`config.mk`:
```
export PLATFORM = asap7
export DESIGN_NAME = bidir_bus_seq
export DESIGN_NICKNAME = d
export VERILOG_FILES = /design/src/rtl/bidir_bus_seq.sv
export SDC_FILE = /design/constraint.sdc
export NUM_CORES = 1
export LEC_CHECK = 0
export ABC_CLOCK_PERIOD_IN_PS = 287
export BUFFER_PORTS_ARGS = -buffer_cell BUFx3_ASAP7_75t_R
export CORE_MARGIN = 0.75
export CORE_UTILIZATION = 25
export CORNER = TC
export CTS_BUF_LIST = BUFx4_ASAP7_75t_R BUFx8_ASAP7_75t_R
export CTS_CLUSTER_DIAMETER = 10
export DETAILED_ROUTE_END_ITERATION = 10
export PLACE_DENSITY = 0.47
export SYNTH_ARGS = -nofsm -noshare
export SYNTH_HDL_FRONTEND = slang
export SYNTH_SLANG_ARGS = --single-unit
```
`constraint.sdc`:
```
# times in ps, capacitances in fF
create_clock -name CLK -period 287 [get_ports CLK]
set_clock_uncertainty 10 [all_clocks]
set_input_delay 14.35 -clock CLK [delete_from_list [all_inputs] [get_ports CLK]]
set_output_delay 14.35 -clock CLK [all_outputs]
set_load 0.5 [all_outputs]
```
`src/rtl/bidir_bus_seq.sv`:
```
// bidir_bus_seq
//   Registered sequencer for a row of single-bit tristate pad buffers.
//   Converts core-side write/read requests into pad drive windows, inserts a
//   guaranteed-tristate turnaround after every drive, and samples the pad
//   through a two-flop synchroniser with a fixed read latency.
//
// Ports
//   CLK        in   1      rising-edge clock
//   CLR        in   1      asynchronous active-high reset
//   req_valid  in   1      request present
//   req_we     in   1      1 = write (drive pad), 0 = read (sample pad)
//   req_data   in   WIDTH  write data
//   req_ready  out  1      request accepted on the edge where req_valid & req_ready
//   rd_data    out  WIDTH  captured read data, held until the next capture
//   rd_valid   out  1      one-cycle pulse, rd_data updated this cycle
//   busy       out  1      sequencer not idle
//   gts        in   1      global tristate, forces pad_t high without touching the FSM
//   pad_o      out  WIDTH  to buffer I
//   pad_t      out  1      to buffer T (1 = tristate)
//   pad_i      in   WIDTH  from buffer O
module bidir_bus_seq #(
    parameter int WIDTH  = 8,
    parameter int HOLD   = 1,
    parameter int TURN   = 2,
    parameter int RD_LAT = 3
) (
    input  logic             CLK,
    input  logic             CLR,
    input  logic             req_valid,
    input  logic             req_we,
    input  logic [WIDTH-1:0] req_data,
    output logic             req_ready,
    output logic [WIDTH-1:0] rd_data,
    output logic             rd_valid,
    output logic             busy,
    input  logic             gts,
    output logic [WIDTH-1:0] pad_o,
    output logic             pad_t,
    input  logic [WIDTH-1:0] pad_i
);

    localparam int MAX_HT  = (HOLD > TURN) ? HOLD : TURN;
    localparam int MAX_ALL = (MAX_HT > RD_LAT) ? MAX_HT : RD_LAT;
    localparam int CW      = $clog2(MAX_ALL) + 1;

    // The read load is RD_LAT-2 so that the capture edge lands RD_LAT-1
    // edges after the accept edge; back-to-back reads then pulse rd_valid
    // exactly RD_LAT cycles apart.
    localparam logic [CW-1:0] HOLD_LOAD = CW'(HOLD - 1);
    localparam logic [CW-1:0] TURN_LOAD = CW'(TURN - 1);
    localparam logic [CW-1:0] READ_LOAD = CW'(RD_LAT - 2);
    localparam logic [CW-1:0] CNT_ONE   = CW'(1);

    typedef enum logic [1:0] {
        IDLE  = 2'd0,
        DRIVE = 2'd1,
        TURNS = 2'd2,
        READ  = 2'd3
    } state_t;

    state_t           state, state_next;
    logic [CW-1:0]    cnt, cnt_next;
    logic             t_reg, t_next;
    logic [WIDTH-1:0] pad_o_next;
    logic [WIDTH-1:0] rd_data_next;
    logic             rd_valid_next;
    logic [WIDTH-1:0] sync1, sync2;
    logic             accept;

    assign req_ready = (state == IDLE) & ~CLR;
    assign accept    = req_valid & req_ready;
    assign busy      = (state != IDLE);
    assign pad_t     = t_reg | gts;

    // Two-flop synchroniser on the pad input, running every cycle.
    always_ff @(posedge CLK or posedge CLR) begin
        if (CLR) begin
            sync1 <= '0;
            sync2 <= '0;
        end else begin
            sync1 <= pad_i;
            sync2 <= sync1;
        end
    end

    // State and datapath registers; CLR releases the pad immediately.
    always_ff @(posedge CLK or posedge CLR) begin
        if (CLR) begin
            state    <= IDLE;
            cnt      <= '0;
            t_reg    <= 1'b1;
            pad_o    <= '0;
            rd_data  <= '0;
            rd_valid <= 1'b0;
        end else begin
            state    <= state_next;
            cnt      <= cnt_next;
            t_reg    <= t_next;
            pad_o    <= pad_o_next;
            rd_data  <= rd_data_next;
            rd_valid <= rd_valid_next;
        end
    end

    // Next-state logic. The counter only decrements when nonzero, so it
    // saturates at 0 and never wraps.
    always_comb begin
        state_next    = state;
        cnt_next      = cnt;
        t_next        = 1'b1;
        pad_o_next    = pad_o;
        rd_data_next  = rd_data;
        rd_valid_next = 1'b0;

        unique case (state)
            IDLE: begin
                if (accept) begin
                    if (req_we) begin
                        pad_o_next = req_data;
                        t_next     = 1'b0;
                        cnt_next   = HOLD_LOAD;
                        state_next = DRIVE;
                    end else begin
                        cnt_next   = READ_LOAD;
                        state_next = READ;
                    end
                end
            end
            DRIVE: begin
                if (cnt == '0) begin
                    t_next     = 1'b1;
                    cnt_next   = TURN_LOAD;
                    state_next = TURNS;
                end else begin
                    t_next   = 1'b0;
                    cnt_next = cnt - CNT_ONE;
                end
            end
            TURNS: begin
                if (cnt == '0) begin
                    state_next = IDLE;
                end else begin
                    cnt_next = cnt - CNT_ONE;
                end
            end
            READ: begin
                if (cnt == '0) begin
                    rd_data_next  = sync2;
                    rd_valid_next = 1'b1;
                    state_next    = IDLE;
                end else begin
                    cnt_next = cnt - CNT_ONE;
                end
            end
            default: begin
                state_next = IDLE;
            end
        endcase
    end

endmodule

```
==> impl_metrics.env <==
export IMPL_insertion_delay_ps=56
export IMPL_die_height_um=11.0
export IMPL_drtPass1Iterations=2
export IMPL_overflow=0
export IMPL_hold_viol=0
export IMPL_grt_pass1_vias=1597
export IMPL_max_clock_freq_mhz=4070
export IMPL_async_flop_share=1.00
export IMPL_antenna_cells=0
export IMPL_synth_area_per_cell_um2=0.168
export IMPL_leakage_nw=22.5
export IMPL_wl_per_cell_um=1.06
export IMPL_core_area_um2=86.8
export IMPL_clockBufferDepth=2
export IMPL_period_needed_ps=245
export IMPL_area_growth_synth_to_final_pct=50.7
export IMPL_portBuffers=40
export IMPL_routed_via_count=1577
export IMPL_holdCritStartpoint="req_data[1]"
export IMPL_ys_seq_area_frac=0.655
export IMPL_totalWireLength_um=362
export IMPL_root_buffer="BUFx4"
export IMPL_rr_startpoint="state[1]"
export IMPL_p_comb_frac=0.398
export IMPL_startpoint_type="flip-flop"
export IMPL_yosysWarningCount=1
export IMPL_row_count=34
export IMPL_switching_power_w=0.000163
export IMPL_hp_class="input port to flip-flop"
export IMPL_dieArea_um2=121
export IMPL_die_w_um=11.0
export IMPL_p_int_w=0.000378
export IMPL_final_common_cell="BUFx2"
export IMPL_numCtsBuffers=5
export IMPL_drive_gt1_frac=0.467
export IMPL_p_per_area_nw_per_um2=15900
export IMPL_rsz0062_at_grt="false"
export IMPL_drt_iter0_markers=74
export IMPL_cp_data_arrival_time_ps=221
export IMPL_final_cell_mix="BUFx2, BUFx3, DFFASRHQNx1, TIEHIx1, INVx1"
export IMPL_final_max_slew_viol_count=0
export IMPL_fin_hold_ws_ps=2.12
export IMPL_grt_usage=0.0409
export IMPL_h_tree_depth=2
export IMPL_status="complete, no violations"
export IMPL_nets=294
export IMPL_netlist_instances=134
export IMPL_end_kind="output port"
export IMPL_ir_worst_vdd_v=0.00307
export IMPL_finalWeightedCongestion=0.512
export IMPL_yosys_register_bits=39
export IMPL_grt_pass1_wl_um=647
export IMPL_cp_required_ps=263
export IMPL_path_clk_slew_ps=22
export IMPL_ios=41
export IMPL_worst_setup_path_type="flip-flop to output port"
export IMPL_cts_tree="done"
export IMPL_worst_pin_slew_ps=119
export IMPL_vias_per_cell=4.61
export IMPL_grt_max_degree=41
export IMPL_relSlewSlack=0.629
export IMPL_synthesis_area_um2=22.6
export IMPL_ys_types=19
export IMPL_ant_nets=0
export IMPL_setup_violations=0
export IMPL_dp_hpwl_um=241
export IMPL_fin_setup_tns_ps=0
export IMPL_crit_fanout=6
export IMPL_clkPwrFrac=0.172
export IMPL_finalCritPeriodShare=0.855
export IMPL_p_sw_frac=0.301
export IMPL_cap_viol_max_count=0
export IMPL_synth_flop_cell="DFFASRHQNx1"
export IMPL_startpoint="state[1]"
export IMPL_cts_sinks=39
export IMPL_start_util=0.260
export IMPL_seq_power_share=0.430
export IMPL_drc=0
==> worst paths after layout <==
path | slack, ps | cells past startpoint | end
setup reg to reg | 43 | 5 | pad_o[6]
min in group asynchronous | 9 | 4 | cnt[2]
hold / removal | 2 | 4 | pad_o[1]
hold reg to reg | 33 | 1 | sync2[2]
setup / recovery | 42 | 4 | req_ready
max in group asynchronous | 200 | 4 | t_reg
==> layout make-up <==
type	instances	area (um2)
Clock buffer	6	0.612
Clock inverter	2	0.146
Fill cell	461	52.7
Inverter	35	1.55
Multi-Input combinational cell	54	5.37
Sequential cell	39	14.8
Tap cell	68	1.98
Tie cell	39	1.71
Timing Repair Buffer	99	7.87
==> repair_timing <==
item / 4_1_cts / 5_1_grt
setup endpoints to repair: 0 / 0
gates resized for setup: 0 / 0
hold buffers: 53 / 1
setup buffers: 0 / 0
endpoints found under the hold margin: 58 / 1
==> cell families (layout without fill, tap and decap cells) <==
family,count (synthesis),after routing,share of synthesized area
compound gates,24,24,0.116
buf+inv,40,142,0.105
flops,39,39,0.655
other cells,1,39,0.00194
simple gates,30,30,0.122
==> cell usage after synthesis, drive strengths merged (2+ instances only) <==
master	count	area share
AND4	2	0.010
OA21	17	0.077
NOR2	2	0.0078
BUF	5	0.037
OR3	3	0.012
INV	35	0.068
AO21	2	0.0078
AND3	4	0.016
NAND2	18	0.072
DFFASRHQN	39	0.66
==> metal layers <==
layer	vias up	GRT usage	routed length (um)
M4	23	0.0182	25
M7	-	0	0
M3	55	0.0821	173
M2	857	0.0843	148
M6	0	0	0
M5	0	0.0158	14
M1	642	-	-
==> stage by stage <==
step / total power, W / util / cells / worst slack, ps / area (um2)
3_3_place_gp: 0.000441 / 0.338 / 280 / 52.8 / 29.3
3_5_place_dp: 0.000442 / 0.338 / 280 / 49.6 / 29.3
2_1_floorplan: 0.000369 / - / 172 / 38.4 / 24.2
4_1_cts: 0.000548 / 0.391 / 341 / 41.7 / 33.9
6_report: 0.000541 / 0.392 / 342 / 41.6 / 34.0
5_1_grt: 0.000568 / 0.392 / 342 / 35.5 / 34.0
==> power by group through the flow <==
stage / clock network, W / registers, W / logic [W]
after floorplan: 0 / 0.000234 / 0.000135
after global placement: 0 / 0.000237 / 0.000204
after detailed placement: 0 / 0.000237 / 0.000205
after CTS: 0.0000963 / 0.000233 / 0.000218
after global routing: 0.000102 / 0.000236 / 0.000230
final: 0.0000930 / 0.000233 / 0.000215
==> worst max-delay path, stage by stage, from the launching register on <==
cell and delay (ps):
DFFASRHQNx1 87, NAND2x2 21, BUFx3 27, NOR2x1 12, BUFx3 18
Note: power is estimated with default switching activity, not from simulation.
